### src/rtl/cpu_pkg.sv
// Shared CPU definitions: ALU opcodes (also used by the decoder),
// ALU sequencer FSM states and width-derived constants.
package cpu_pkg;

  // Native datapath width of the CPU.
  localparam int CPU_WIDTH  = 8;
  // Full multiply product width.
  localparam int PROD_WIDTH = 2 * CPU_WIDTH;
  // Iteration counter must be able to hold the value CPU_WIDTH itself.
  localparam int CNT_WIDTH  = $clog2(CPU_WIDTH) + 1;

  // ALU opcodes.
  localparam logic [2:0] OP_ADD = 3'b000;
  localparam logic [2:0] OP_SUB = 3'b001;
  localparam logic [2:0] OP_AND = 3'b010;
  localparam logic [2:0] OP_OR  = 3'b011;
  localparam logic [2:0] OP_XOR = 3'b100;
  localparam logic [2:0] OP_SHL = 3'b101;
  localparam logic [2:0] OP_SHR = 3'b110;
  localparam logic [2:0] OP_MUL = 3'b111;

  // ALU sequencer states.
  typedef enum logic [1:0] {
    IDLE = 2'b00,
    EXEC = 2'b01,
    MUL  = 2'b10,
    DONE = 2'b11
  } alu_state_t;

endpackage

### src/rtl/alu_mul_seq.sv
// Shift-add multiplier datapath. The iteration counter lives in the
// caller; this block only loads operands and performs one step per
// asserted i_step.
module alu_mul_seq
  import cpu_pkg::*;
#(
  parameter int WIDTH = CPU_WIDTH
) (
  input  logic               clk,
  input  logic               reset,
  input  logic               i_load,
  input  logic               i_step,
  input  logic [WIDTH-1:0]   i_a,
  input  logic [WIDTH-1:0]   i_b,
  output logic [2*WIDTH-1:0] o_product
);

  logic [2*WIDTH-1:0] r_acc;
  logic [2*WIDTH-1:0] r_mcand;
  logic [WIDTH-1:0]   r_mplier;

  // Load clears the accumulator; each step conditionally adds the shifted
  // multiplicand, then advances multiplicand left and multiplier right.
  always_ff @(posedge clk) begin
    if (reset) begin
      r_acc    <= '0;
      r_mcand  <= '0;
      r_mplier <= '0;
    end else if (i_load) begin
      r_acc    <= '0;
      r_mcand  <= {{WIDTH{1'b0}}, i_a};
      r_mplier <= i_b;
    end else if (i_step) begin
      if (r_mplier[0]) begin
        r_acc <= r_acc + r_mcand;
      end
      r_mcand  <= {r_mcand[2*WIDTH-2:0], 1'b0};
      r_mplier <= {1'b0, r_mplier[WIDTH-1:1]};
    end
  end

  assign o_product = r_acc;

endmodule

### src/rtl/alu_sequencer.sv
// Registered ALU stage: accepts an op on start/ready, computes either a
// single-cycle logic/arithmetic result or an iterative multiply, and
// presents alu_out/carry/zero with a one-cycle save strobe.
module alu_sequencer
  import cpu_pkg::*;
#(
  parameter int WIDTH = CPU_WIDTH
) (
  input  logic             clk,
  input  logic             reset,
  input  logic             start,
  input  logic [2:0]       opcode,
  input  logic [WIDTH-1:0] operand_a,
  input  logic [WIDTH-1:0] operand_b,
  output logic             ready,
  output logic [WIDTH-1:0] alu_out,
  output logic             save,
  output logic             carry,
  output logic             zero
);

  localparam int             CW       = $clog2(WIDTH) + 1;
  localparam logic [CW-1:0]  CNT_ONE  = CW'(1);
  localparam logic [CW-1:0]  MUL_LAST = CW'(WIDTH);

  alu_state_t       r_state;
  logic [2:0]       r_opcode;
  logic [WIDTH-1:0] r_a;
  logic [WIDTH-1:0] r_b;
  logic [CW-1:0]    r_cnt;
  logic [WIDTH-1:0] r_stage_res;
  logic             r_stage_c;
  logic [WIDTH-1:0] r_alu_out;
  logic             r_carry;
  logic             r_zero;

  logic             w_accept;
  logic             w_mul_step;
  logic [WIDTH:0]   w_sum;
  logic [WIDTH:0]   w_diff;
  logic [WIDTH-1:0] w_alu_res;
  logic             w_alu_c;
  logic [2*WIDTH-1:0] w_product;

  assign w_accept   = (r_state == IDLE) && start;
  assign w_mul_step = (r_state == MUL) && (r_cnt != MUL_LAST);
  assign w_sum      = {1'b0, r_a} + {1'b0, r_b};
  assign w_diff     = {1'b0, r_a} - {1'b0, r_b};

  // Single-cycle ALU operations on the latched operands.
  always_comb begin
    w_alu_res = '0;
    w_alu_c   = 1'b0;
    case (r_opcode)
      OP_ADD: {w_alu_c, w_alu_res} = w_sum;
      OP_SUB: begin
        w_alu_res = w_diff[WIDTH-1:0];
        w_alu_c   = w_diff[WIDTH];   // borrow out of the top bit
      end
      OP_AND: w_alu_res = r_a & r_b;
      OP_OR:  w_alu_res = r_a | r_b;
      OP_XOR: w_alu_res = r_a ^ r_b;
      OP_SHL: begin
        w_alu_res = {r_a[WIDTH-2:0], 1'b0};
        w_alu_c   = r_a[WIDTH-1];
      end
      OP_SHR: begin
        w_alu_res = {1'b0, r_a[WIDTH-1:1]};
        w_alu_c   = r_a[0];
      end
      default: begin
        w_alu_res = '0;
        w_alu_c   = 1'b0;
      end
    endcase
  end

  alu_mul_seq #(
    .WIDTH(WIDTH)
  ) u_mul (
    .clk       (clk),
    .reset     (reset),
    .i_load    (w_accept),
    .i_step    (w_mul_step),
    .i_a       (operand_a),
    .i_b       (operand_b),
    .o_product (w_product)
  );

  // Sequencer FSM: latch on accept, stage the ALU result (or iterate the
  // multiplier), commit outputs on the edge entering DONE.
  always_ff @(posedge clk) begin
    if (reset) begin
      r_state     <= IDLE;
      r_opcode    <= '0;
      r_a         <= '0;
      r_b         <= '0;
      r_cnt       <= '0;
      r_stage_res <= '0;
      r_stage_c   <= 1'b0;
      r_alu_out   <= '0;
      r_carry     <= 1'b0;
      r_zero      <= 1'b1;
    end else begin
      case (r_state)
        IDLE: begin
          if (start) begin
            r_opcode <= opcode;
            r_a      <= operand_a;
            r_b      <= operand_b;
            r_cnt    <= '0;
            r_state  <= (opcode == OP_MUL) ? MUL : EXEC;
          end
        end
        EXEC: begin
          // First cycle registers the combinational result, second commits
          // it, so the output path never sees the raw ALU logic.
          if (r_cnt == '0) begin
            r_stage_res <= w_alu_res;
            r_stage_c   <= w_alu_c;
            r_cnt       <= CNT_ONE;
          end else begin
            r_alu_out <= r_stage_res;
            r_carry   <= r_stage_c;
            r_zero    <= (r_stage_res == '0);
            r_state   <= DONE;
          end
        end
        MUL: begin
          if (r_cnt == MUL_LAST) begin
            r_alu_out <= w_product[WIDTH-1:0];
            r_carry   <= |w_product[2*WIDTH-1:WIDTH];
            r_zero    <= (w_product[WIDTH-1:0] == '0);
            r_state   <= DONE;
          end else begin
            r_cnt <= r_cnt + CNT_ONE;
          end
        end
        DONE:    r_state <= IDLE;
        default: r_state <= IDLE;
      endcase
    end
  end

  assign ready   = (r_state == IDLE);
  assign save    = (r_state == DONE);
  assign alu_out = r_alu_out;
  assign carry   = r_carry;
  assign zero    = r_zero;

endmodule
### config.mk
export PLATFORM = ihp-sg13g2
export DESIGN_NAME = alu_sequencer
export DESIGN_NICKNAME = d
export VERILOG_FILES = /design/src/rtl/cpu_pkg.sv /design/src/rtl/alu_mul_seq.sv /design/src/rtl/alu_sequencer.sv
export SDC_FILE = /design/constraint.sdc
export NUM_CORES = 1
export LEC_CHECK = 0
export BUFFER_PORTS_ARGS = -buffer_cell sg13g2_buf_2
export CORE_MARGIN = 18
export CORE_UTILIZATION = 60
export DETAILED_ROUTE_END_ITERATION = 8
export GPL_ROUTABILITY_DRIVEN = 0
export PLACE_DENSITY = 0.9
export SETUP_SLACK_MARGIN = 0.05
export SLEW_MARGIN = 20
export SYNTH_ARGS = -nofsm -noshare
export SYNTH_HDL_FRONTEND = slang
export SYNTH_SLANG_ARGS = --single-unit
### constraint.sdc
create_clock -name clk -period 2.2 [get_ports clk]
set_clock_uncertainty 0.1 [all_clocks]
set_input_delay 0.33 -clock clk [delete_from_list [all_inputs] [get_ports clk]]
set_output_delay 0.33 -clock clk [all_outputs]
set_load 0.01 [all_outputs]
### After elaboration in Yosys (flattened, before gate mapping)

Index checks and enable logic that the tools add are counted.

| operators by class | value |
|---|---|
| $add $sub $neg | 4 |
| multiply operators | 0 |
| div/mod/pow operators | 0 |
| order comparisons | 0 |
| equal/unequal tests | 17 |
| shift-type cells | 0 |
| muxes and demuxes | 24 |
| bitwise gates (word level) | 3 |
| reduce and logical (&&, ||, !) cells | 18 |

Operator list:

| cell | number |
|---|---|
| $pmux W8 S7 | 1 |
| $mux W8 | 6 |
| $add A16 B16 Y16 | 1 |
| $logic_not A8 Y1 | 2 |
| $pmux W8 S2 | 1 |
| $eq A3 B3 Y1 const B | 4 |
| $mux W4 | 3 |
| $pmux W4 S3 | 1 |
| $add A8 B8 Y9 | 1 |
| $sub A8 B8 Y9 | 1 |
| $and A8 B8 Y8 | 1 |
| $mux W2 | 4 |
| $ne A2 B2 Y1 const B | 4 |
| $or A8 B8 Y8 | 1 |
| $pmux W2 S4 | 1 |
| $reduce_or A8 Y1 | 1 |
| $xor A8 B8 Y8 | 1 |
| $eq A3 B2 Y1 const B | 2 |
| $reduce_and A2 Y1 | 3 |
| $reduce_and A3 Y1 | 2 |
| $add A4 B1 Y4 const B | 1 |
| $eq A2 B2 Y1 const B | 2 |
| $eq A4 B4 Y1 const B | 1 |
| $logic_not A4 Y1 | 1 |
| other kinds (14) | 20 |

| storage, ports and cells | value |
|---|---|
| register bits after elaboration | 84 |
| latch bits | 0 |
| memory bits (writable) | 0 |
| ROM bits | 0 |
| bits of input ports | 22 |
| output and inout bits | 12 |
| word-level logic and storage cells | 80 |
| memories kept | 0 |

### Longest topological paths before layout

Gate-level depths: netlist (run 1).

| depth | value |
|---|---|
| word-level depth | 4 |
| mapped depth | 12 |
| mapped depth without buffers | 10 |

### Hierarchy

From an unflattened synthesis (run 1), not the netlist that was laid out.

| unflattened totals | value |
|---|---|
| cell total of the unflattened synthesis | 786 |
| area total of the unflattened synthesis | 10,669.8 µm² |

By module, submodules not included:

| module | times used | cells each | area an instance (µm²) | sequential area each (µm²) |
|---|---|---|---|---|
| alu_sequencer | 1 | 455 | 6,007.0 | 2,155.5 |
| alu_mul_seq | 1 | 331 | 4,662.9 | 1,959.6 |

### Least setup slack after synthesis (run 1)

OpenSTA, ideal clock, no wires.

| timing path | value |
|---|---|
| kind | register -> register |
| start | register u_mul.r_acc[6] (netlist: u_mul.o_product[6]) |
| end | register u_mul.r_acc[15] (netlist: u_mul.o_product[15]) |
| setup time | 0.122 ns |
| arrival | 1.405 ns |
| data required time | 1.978 ns |
| setup slack | 0.573 ns |
| stages on the path, launching flop included | 12 |
| path buffers | 1 |
| clock period less this slack | 1.627 ns |
| cells stage by stage | dfrbpq_1 > buf_8 > nor2_1 > a21oi_1 > a21o_1 > and2_1 > a221oi_1 > nor4_1 > nor3_1 > mux2_1 > xnor2_1 > nor2_1 |

| on the way | value |
|---|---|
| longest elaborated chain between the ends | 1 |

Ends and longest elaborated chain:

| item | line | source |
|---|---|---|
| start: declaration | alu_mul_seq.sv:18 | `logic [2*WIDTH-1:0] r_acc;` |
| start signal: assignment | alu_mul_seq.sv:35 | `r_acc <= r_acc + r_mcand;` |
| $add A16 B16 Y16 | alu_mul_seq.sv:35 |  |

Every way passes these cells.
A chain may end at the register's enable or synchronous reset.

### Worst setup path after layout (run 1)

| timing path | value |
|---|---|
| start | register u_mul.r_acc[2] (netlist: u_mul.o_product[2]) |
| end | register u_mul.r_acc[14] (netlist: u_mul.o_product[14]) |

The elaborated chain is that of the path after synthesis.

==> impl_results.md, run 1 <==
* Die height at roughly 170 um
* Die W at 168.0 um
* DR iter-0 viols at 364
* Synthesized cell area at ~0.010 sq mm
* Via total after detailed routing at between 5k and 6k
* Root buffer cell: buf_4
* Largest stage delay, worst path at approximately 0.25 ns
* Number of routed nets with antenna violations at 0
* Status: complete, but fails checks
* Filler instances at about 800
* Core Rows at 34
* Initial Utilization at 0.6188
* Final Hold Fails at 0
* Grt ovf at 0
* Seq cells post-synth at 84
* Worst-Skew Late Latency at around 0.34 ns
* Register area share after synthesis at 0.3934
* Tapcell Cnt at 0
* Synth cell types at 35
* Violated checks: fanout limit
* Crit path max fanout at 6
* Residual DRC at 0
* Placeable Area at about 0.017 sq mm
* Crit path capture type: flop
* Initial antenna violation count at 0
* Final wirelength at 19.42 mm
* Number of post-CTS setup repair buffers at 0
* Placement Setup Slack at between 0.4 and 0.5 ns
* Sink Count at 84
* Mean Syn Cell Area at around 14 sq um
* CP Launch Type: flop
* H-Tree Depth at 4
* PwrDens at 345.7 mW/mm^2
* Post-DP HPWL at around 15 mm
* Die area at 0.02824 sq mm
* Setup violators final at 0
* Largest net degree at the start of global routing at 17
* Most frequent cells in the layout: nand2_1, a21oi_1, dfrbpq_1, tiehi, nor2_1
* Worst Tran Pin Value at between 0.4 and 0.5 ns
* Fin crit share at 0.8406
* P_leak at a little under 400 nW
* Layout cell share with drive strength beyond 1 at 0.07631
* VDD IR max at slightly above 8 mV
* Upper clock frequency limit at 540.8 MHz
* Worst Slack Setup Final at 0.3508 ns
* CP max stage cell: dfrbpq_1
* IO buf count at 33
* Clock Tree Buf Depth at 2
* First-pass iteration count of the detailed router at 4
* Fin nets at 890
* P&R area growth vs syn at 9.523%
* Hold buffers post-CTS at 0
* Synth Warn # at 1
* Setup tns final at 0 ns
* Fin Hold WS at ~0.059 ns
* Crit-path cells: a22oi_1, o21ai_1, a22oi_1, a22oi_1, a221oi_1, nor3_2, o21ai_1, xor2_1, or3_1, a21oi_2
* Tmin final at approximately 1.8 ns
* Relative slew slack at 0.8223
* CP arrival at between 1.5 and 2 ns
* First-pass GRT wire length at about 32 mm
* TritonCTS clock tree: built
* Syn Inst Count at about 750
* GRT Total Usage at 0.09535
* Crit path kind: reg -> reg
* CP required at approximately 2.3 ns
* Vias in the first global route at between 5k and 6k
* Crit-path most repeated cell: a22oi_1
* Resized cells post-CTS at 0
* Avg Vias per Cell at a little over 6
* CTS clk-pin slew, worst paths at approximately 0.03 ns
* ANT cells at 0
* Slew Limit Fails at 0
* CTS Buf Count at 17
* Post-detailed-route wirelength per cell at around 22 um
* # IOs at 34
* Commonest non-fill, non-tap cell in the layout: nand2_1
* Min-delay worst type: in -> reg
* RSZ-0062 raised after global routing: no
* Number of max-fanout violations in the final report at 1
* Max_cap viols at 0
==> layout make-up <==
class	count	area, sq um	area share
repair buffers	92	729.4	0.06367
clock inverters	12	65.32	0.005702
clock buffers	17	391.9	0.03421
flip-flops and latches	84	4115	0.3592
inverters	22	119.8	0.01045
multi-input cells	567	5425	0.4736
tie cells	84	609.6	0.05322
==> flip-flops by register name (all words and copies together) (netlist names), 2 cells and up <==
register and count:
u_mul.r_mplier 8, r_cnt 4, r_state 2, r_opcode 3, r_stage_res 8, r_b 8
u_mul.r_mcand 16, r_a 8, u_mul.o_product 16, alu_out 8
==> routing by layer <==
layer	routed length, um	track usage	share of wire	vias up
Metal1	-	-	-	2752
Metal2	10080	0.2529	0.52	2419
Metal3	8203	0.1415	0.42	216
Metal4	1124	0.0006480	0.058	3
Metal5	10	0	0.00051	-
==> Yosys cell counts, drive strengths merged <==
cell    instances  share of area
nor2b          16          0.014
nor4           12          0.012
a21o            6         0.0073
nand3          16          0.014
or3             2         0.0024
or2             9         0.0083
a21oi          89          0.078
o21ai          56          0.049
mux2           20          0.035
buf            78          0.076
and2           13          0.011
dfrbpq         84           0.39
nand2         127          0.090
or4             1         0.0014
a22oi          22          0.023
tiehi           1        0.00069
nand2b         17          0.015
nand3b          5         0.0061
nand4           7         0.0073
xor2           12          0.017
xnor2          24          0.033
nor3           15          0.014
nor2           81          0.057
inv            22          0.011
a221oi         17          0.024
==> worst paths after layout <==
kind                            from                   to  slack (ns)  depth (start not counted)
setup / recovery  u_mul.o_product[2]  u_mul.o_product[14]        0.35                         10
hold / removal                 reset     u_mul.r_mcand[5]        0.06                          2
setup reg to reg  u_mul.o_product[2]  u_mul.o_product[14]        0.35                         10
hold reg to reg               r_b[6]               r_b[6]        0.20                          2
==> report_power, final <==
part / switching [mW] / internal, mW
Sequential: 0.0809 / 2.21
Combinational: 0.418 / 0.269
Clock: 0.415 / 0.565
==> stage by stage <==
step	instance area [sq um]	power, mW	instances	util
3_3_place_gp	11000	2.954	849	0.6507
2_1_floorplan	11060	2.836	835	-
5_1_grt	11460	4.123	878	0.6778
3_5_place_dp	11000	2.983	849	0.6507
6_report	11460	3.961	878	0.6778
4_1_cts	11460	3.962	878	0.6778
==> kinds of logic (layout without fill, tap and decap cells) <==
| family | after synthesis | in the layout | synth area share |
|---|---|---|---|
| muxes | 20 | 20 | 0.03504 |
| DFF | 84 | 84 | 0.3934 |
| other | 1 | 84 | 0.0006939 |
| AOI/OAI and AO/OA | 190 | 190 | 0.1805 |
| xor gates and xnor gates | 36 | 36 | 0.04996 |
| and+or+nand+nor | 321 | 321 | 0.2531 |
| buffers and inverters | 100 | 143 | 0.08726 |
==> critical path: cells and delay by family (launching register included) <==
| kind | cells | cell delay (ns) |
|---|---|---|
| DFF | 1 | 0.25 |
| xor gates and xnor gates | 1 | 0.12 |
| and+or+nand+nor | 2 | 0.31 |
| AOI/OAI and AO/OA | 7 | 0.93 |
Note: power is estimated with default switching activity, not from simulation.
==> run 2, diff against run 1 <==
==> constraint.sdc (replaced) <==
create_clock -name clk -period 1.8 [get_ports clk]
set_clock_uncertainty 0.1 [all_clocks]
set_input_delay 0.27 -clock clk [delete_from_list [all_inputs] [get_ports clk]]
set_output_delay 0.27 -clock clk [all_outputs]
set_load 0.01 [all_outputs]
==> run 2 against run 1 <==
Effect of this change: the flow finishes with violations (fanout limit, setup timing); sequential share of layout area is 1.2 points lower; worst hold slack worse by 0.046 ns; final cell count is 5.9% higher; combinational power is 32% higher; register-to-register slack worse by 0.37 ns; design area is 4.4% higher; power is 25% higher; highest routed layer unchanged.
==> impl_results.md, run 2 (same netlist as run 1, synthesis figures left out) <==
* Status: complete, but fails checks
* Violated checks: fanout limit, setup timing
* VDD IR max at 4.323 mV (-47%)
* Vias in the first global route at 5312 (+1.9%)
* Die W at 168.0 um (unchanged)
* Crit path kind: reg -> reg
* Number of routed nets with antenna violations at 0 (unchanged)
* Wire length on Metal4 at 2.079 mm (+85%)
* Fin crit share at 1.008 (+0.1674)
* Crit path capture type: flop
* Die height at 168.0 um (unchanged)
* Wl on Metal2 at 10.99 mm (+9.0%)
* Post-detailed-route wirelength per cell at 23.70 um (+7.1%)
* Tmin final at 1.814 ns (-0.03489 ns)
* Via total after detailed routing at 5990 (+11%)
* CTS clk-pin slew, worst paths at 0.04 ns (about the same)
* Root buffer cell: buf_4
* Post-DP HPWL at 15.64 mm (+2.9%)
* Min-delay worst type: in -> reg
* Commonest non-fill, non-tap cell in the layout: nand2_1
* Worst Tran Pin Value at 0.3866 ns (-0.05906 ns)
* Setup violators final at 1 (+1)
* Relative slew slack at 0.8458 (+0.02355)
* First-pass iteration count of the detailed router at 5 (+1)
* Fin nets at 942 (+5.8%)
* PwrDens at 413.2 mW/mm^2 (+20%)
* Die area at 0.02824 sq mm (unchanged)
* Max_cap viols at 0 (unchanged)
* Worst-Skew Late Latency at 0.34 ns (about the same)
* Largest stage delay, worst path at 0.20 ns (-0.05 ns)
* ANT cells at 0 (unchanged)
* Avg Vias per Cell at 6.441 (+4.9%)
* Fin util at 0.7074 (+0.02963)
* Post-DP Area at 0.01110 sq mm (+0.92%)
* Final wirelength at 22.04 mm (+13%)
* Fin Hold WS at 0.01352 ns (-0.04594 ns)
* Initial Utilization at 0.6188 (unchanged)
* Sink Count at 84 (unchanged)
* Crit-path most repeated cell: a22oi_1
* H-Tree Depth at 4 (unchanged)
* Residual DRC at 0 (unchanged)
* Slew Limit Fails at 0 (unchanged)
* Placeable Area at 0.01690 sq mm (unchanged)
* Tapcell Cnt at 0 (unchanged)
* DR iter-0 viols at 539 (+48%)
* Number of max-fanout violations in the final report at 1 (unchanged)
* TritonCTS clock tree: built
* P&R area growth vs syn at 14.31%
* Largest net degree at the start of global routing at 17 (unchanged)
* Core Rows at 34 (unchanged)
* Upper clock frequency limit at 551.2 MHz (+1.9%)
* WL Metal3 at 8.926 mm (+8.8%)
* CP max stage cell: dfrbpq_2
* Most frequent cells in the layout: nand2_1, buf_1, a21oi_1
* CP Launch Type: flop
* Crit-path cells: a22oi_1, nor2_2, a22oi_1, a22oi_1, buf_2, a21oi_1, nor4_1, nor3_1, mux2_1, xnor2_1, nor2_1
* Clock Tree Buf Depth at 2 (unchanged)
* GRT Total Usage at 0.1024 (+0.007094)
* IO buf count at 33 (unchanged)
* Total power at 4.940 mW (+25%)
* Setup tns final at -0.01433 ns (-0.01433 ns)
* First-pass GRT wire length at 33.93 mm (+6.8%)
* RSZ-0062 raised after global routing: yes
* Initial antenna violation count at 0 (unchanged)
* CP arrival at 1.92 ns (-0.04 ns)
* Final Hold Fails at 0 (unchanged)
* Worst Slack Setup Final at -0.01433 ns (-0.3651 ns)
* CP required at 1.91 ns (-0.40 ns)
* CTS Buf Count at 17 (unchanged)
* P_leak at 379.9 nW (-4.0%)
* # IOs at 34 (unchanged)
* Grt ovf at 0 (unchanged)
* Layout cell share with drive strength beyond 1 at 0.1075 (+0.03122)
* Crit path max fanout at 5 (-1)
* Fin area at 0.01196 sq mm (+4.4%)
## run 2: cell types whose count changed in the layout (fill, tap and decap cells not counted), moves of 2 or more
cell,delta
dfrbpq_1,-19
nor2_1,-5
buf_1,+47
dfrbpq_2,+19
dlygate4sd3_1,+2
nor2_2,+5
buf_2,+2
## run 2: final timing paths
| path | slack, ns | to | depth (start not counted) | from |
|---|---|---|---|---|
| max | -0.01 | u_mul.o_product[15] | 11 | u_mul.r_mcand[1] |
| min | 0.01 | r_opcode[1] | 3 | opcode[1] |
| max reg2reg | -0.01 | u_mul.o_product[15] | 11 | u_mul.r_mcand[1] |
| min reg2reg | 0.21 | alu_out[1] | 2 | alu_out[1] |
## run 2: what timing repair did
| action | 4_1_cts | 5_1_grt |
|---|---|---|
| gates resized for setup | 5 | 27 |
| endpoints found under the hold margin | 0 | 3 |
| setup buffers | 9 | 28 |
| setup endpoints to repair | 3 | 13 |
| hold buffers | 0 | 2 |
| pin swaps | 8 | 36 |
## run 2: routing by layer
| metal | part of all wire | vias up | GRT usage |
|---|---|---|---|
| Metal3 | 0.40 | 419 | 0.1457 |
| Metal1 | - | 2868 | - |
| Metal4 | 0.094 | 15 | 0.006156 |
| Metal5 | 0.0019 | - | 0 |
| Metal2 | 0.50 | 2688 | 0.2746 |
## run 2: critical path, delay by kind of cell (launching register included)
family                    cells  cell delay (ns)
buffers and inverters         1             0.11
xor gates and xnor gates      1             0.09
muxes                         1             0.20
DFF                           1             0.20
AOI/OAI and AO/OA             4             0.56
and+or+nand+nor               4             0.40
## run 2: power by group
group / total, mW / internal [mW] / switching, mW
registers: 2.81 / 2.71 / 0.0969
logic: 0.908 / 0.357 / 0.551
clock network: 1.23 / 0.690 / 0.535
total: 4.94 / 3.76 / 1.18
## run 2: through the flow
step / instances / setup slack [ns]
after detailed placement: 863 / -0.02684
after global placement: 863 / 0.09196
final: 930 / -0.01433
after global routing: 930 / -0.1443
after CTS: 901 / 0.04328
after floorplan: 835 / 0.1726
## run 2: final cells by class
class	instances	area, sq um
repair buffers	144	1145
flip-flops and latches	84	4150
multi-input cells	567	5476
clock buffers	17	391.9
tie cells	84	609.6
inverters	22	119.8
clock inverters	12	65.32
fillers	755	4946
==> run 3, diff against run 2 <==
--- a/config.mk
+++ b/config.mk
@@ -11,6 +11,7 @@
 export DETAILED_ROUTE_END_ITERATION = 8
 export GPL_ROUTABILITY_DRIVEN = 0
 export PLACE_DENSITY = 0.9
+export RECOVER_POWER = 100
 export SETUP_SLACK_MARGIN = 0.05
 export SLEW_MARGIN = 20
 export SYNTH_ARGS = -nofsm -noshare
==> run 3 against run 2 <==
Effect of this change: the run still ends with fanout limit, setup timing unresolved; die area is the same; non-clock buffer count is the same; sequential power is essentially flat; final cell count is the same; worst setup slack lost 0.0067 ns; power shrank 0.23%; clock power is essentially flat; critical path depth is the same; via count grew 0.42%; global-route usage is the same; design area shrank 0.21%; register-to-register slack is essentially flat; critical path type unchanged; critical endpoint unchanged.
==> impl_results.md, run 3 (same netlist as run 1, synthesis figures left out) <==
* P_leak at 380.0 nW (about the same)
* Violated checks: fanout limit, setup timing
* GRT Total Usage at 0.1024 (unchanged)
* CTS Buf Count at 17 (unchanged)
* CTS clk-pin slew, worst paths at 0.04 ns (about the same)
* P&R area growth vs syn at 14.07%
* Worst-Skew Late Latency at 0.34 ns (about the same)
* Reg2reg start: u_mul.r_mcand[1]
* Internal at 3.755 mW (about the same)
* Placement Setup Slack at -0.02684 ns (unchanged)
* Crit path capture type: flop
* CP startpoint: u_mul.r_mcand[1]
* DR iter-0 viols at 524 (-2.8%)
* Initial antenna violation count at 0 (unchanged)
* Worst Tran Pin Value at 0.3657 ns (-0.02092 ns)
* Residual DRC at 0 (unchanged)
* First-pass iteration count of the detailed router at 5 (unchanged)
* Die height at 168.0 um (unchanged)
* Worst R2R End: u_mul.o_product[15]
* Initial Utilization at 0.6188 (unchanged)
* Slew Limit Fails at 0 (unchanged)
* Sequential power share at 0.569 (about the same)
* H-Tree Depth at 4 (unchanged)
* Crit path max fanout at 5 (unchanged)
* Relative slew slack at 0.8541 (+0.008345)
* Flop-to-flop setup slack at -0.02 ns (about the same)
* Vias in the first global route at 5312 (unchanged)
* Combinational power share at 0.183 (about the same)
* Tapcell Cnt at 0 (unchanged)
* Worst Min Path Start: opcode[1]
* Largest net degree at the start of global routing at 17 (unchanged)
* Max_cap viols at 0 (unchanged)
* Crit path kind: reg -> reg
* Root buffer cell: buf_4
* Setup violators final at 1 (unchanged)
* Number of routed nets with antenna violations at 0 (unchanged)
* First-pass GRT wire length at 33.93 mm (unchanged)
* CP Launch Type: flop
* Status: complete, but fails checks
* CP required at 1.91 ns (about the same)
* Layout cell share with drive strength beyond 1 at 0.09355 (-0.01398)
* VDD IR max at 4.329 mV (+0.15%)
* R2R depth at 11 (unchanged)
* Min-delay worst type: in -> reg
* IO buf count at 33 (unchanged)
* Filler instances at 759 (+0.53%)
* Worst Slack Setup Final at -0.02101 ns (-0.006681 ns)
* Final Hold Fails at 0 (unchanged)
* Fin crit share at 1.012 (+0.003712)
* Most frequent cells in the layout: nand2_1, buf_1, a21oi_1
* Commonest non-fill, non-tap cell in the layout: nand2_1
* Setup crit end: u_mul.o_product[15]
* ANT cells at 0 (unchanged)
* Core Rows at 34 (unchanged)
* Tmin final at 1.821 ns (+0.006681 ns)
* TritonCTS clock tree: built
* Clock Tree Buf Depth at 2 (unchanged)
* Placeable Area at 0.01690 sq mm (unchanged)
* Via total after detailed routing at 6015 (+0.42%)
* Die area at 0.02824 sq mm (unchanged)
* WHS Path Cells at 3 (unchanged)
* # IOs at 34 (unchanged)
* RSZ-0062 raised after global routing: yes
* Inst Count DP at 863 (unchanged)
* Die W at 168.0 um (unchanged)
* Post-detailed-route wirelength per cell at 23.69 um (about the same)
* Post-DP HPWL at 15.64 mm (unchanged)
* Sink Count at 84 (unchanged)
* Upper clock frequency limit at 549.1 MHz (-0.37%)
* Filler-free cell count of the finished design at 930 (unchanged)
* Sw power at 1.174 mW (-0.70%)
* Switch share at 0.2381 (-0.001132)
* Number of max-fanout violations in the final report at 1 (unchanged)
* Clock share of power at 0.248 (about the same)
* PwrDens at 413.1 mW/mm^2 (about the same)
* CP arrival at 1.93 ns (about the same)
* Final wirelength at 22.03 mm (about the same)
* Fin nets at 942 (unchanged)
* Grt ovf at 0 (unchanged)
* Avg Vias per Cell at 6.468 (+0.42%)
[run 3: cell types whose count changed in the layout (fill, tap and decap cells not counted)]
cell	change
buf_1	+12
buf_2	-12
nor2b_1	+1
nor2b_2	-1
[run 3: worst max-delay path, stage by stage, from the launching register on]
cell	delay, ns
dfrbpq_2	0.20
a22oi_1	0.17
nor2_2	0.08
a22oi_1	0.10
a22oi_1	0.13
buf_2	0.11
a21oi_1	0.18
nor4_1	0.12
nor3_1	0.15
mux2_1	0.20
xnor2_1	0.09
nor2_1	0.06
[run 3: metrics by stage]
stage          utilization  area [sq um]  TNS [ns]  power, mW  hold slack [ns]
6_report            0.7059         11930  -0.02101      4.929          0.01410
5_1_grt             0.7059         11930   -0.5327      5.133        -0.006009
4_1_cts             0.6888         11640         0      4.874         0.002313
3_5_place_dp        0.6567         11100  -0.02684      3.652           0.1990
3_3_place_gp        0.6567         11100         0      3.617           0.1966
2_1_floorplan            -         11060         0      3.466           0.1813
[run 3: power by group through the flow]
stage | clock network [mW] | registers (mW) | logic, mW
2_1_floorplan | 0 | 2.77 | 0.699
3_3_place_gp | 0 | 2.82 | 0.802
3_5_place_dp | 0 | 2.82 | 0.829
4_1_cts | 1.23 | 2.80 | 0.844
5_1_grt | 1.32 | 2.82 | 0.993
6_report | 1.22 | 2.81 | 0.903
[run 3: layer usage]
layer / GRT usage / routed length, um
Metal5: 0 / 90
Metal2: 0.2746 / 10670
Metal3: 0.1457 / 8824
Metal4: 0.006156 / 2442
[run 3: cell type report]
| class | instances | area (sq um) | area share |
|---|---|---|---|
| clock buffer | 17 | 391.9 | 0.03285 |
| clock inverter | 12 | 65.32 | 0.005474 |
| inverter | 22 | 119.8 | 0.01004 |
| multi-input combinational | 567 | 5472 | 0.4586 |
| sequential | 84 | 4150 | 0.3478 |
| tie | 84 | 609.6 | 0.05109 |
| timing repair buffer | 144 | 1123 | 0.09413 |
[run 3: worst min path at each step]
| stage | endpoint | slack [ns] |
|---|---|---|
| floorplan | u_mul.r_mplier[7] | 0.18 |
| global placement | carry | 0.20 |
| detailed placement | carry | 0.20 |
| CTS | r_b[0] | 0.002 |
| global route | r_opcode[0] | -0.006 |
| finish | r_opcode[1] | 0.01 |
[run 3: repair_timing]
action / 4_1_cts / 5_1_grt
pin swaps: 8 / 36
setup buffers: 9 / 28
hold buffers: 0 / 2
endpoints found under the setup margin: 3 / 13
resized for setup: 5 / 27
endpoints found under the hold margin: 0 / 3
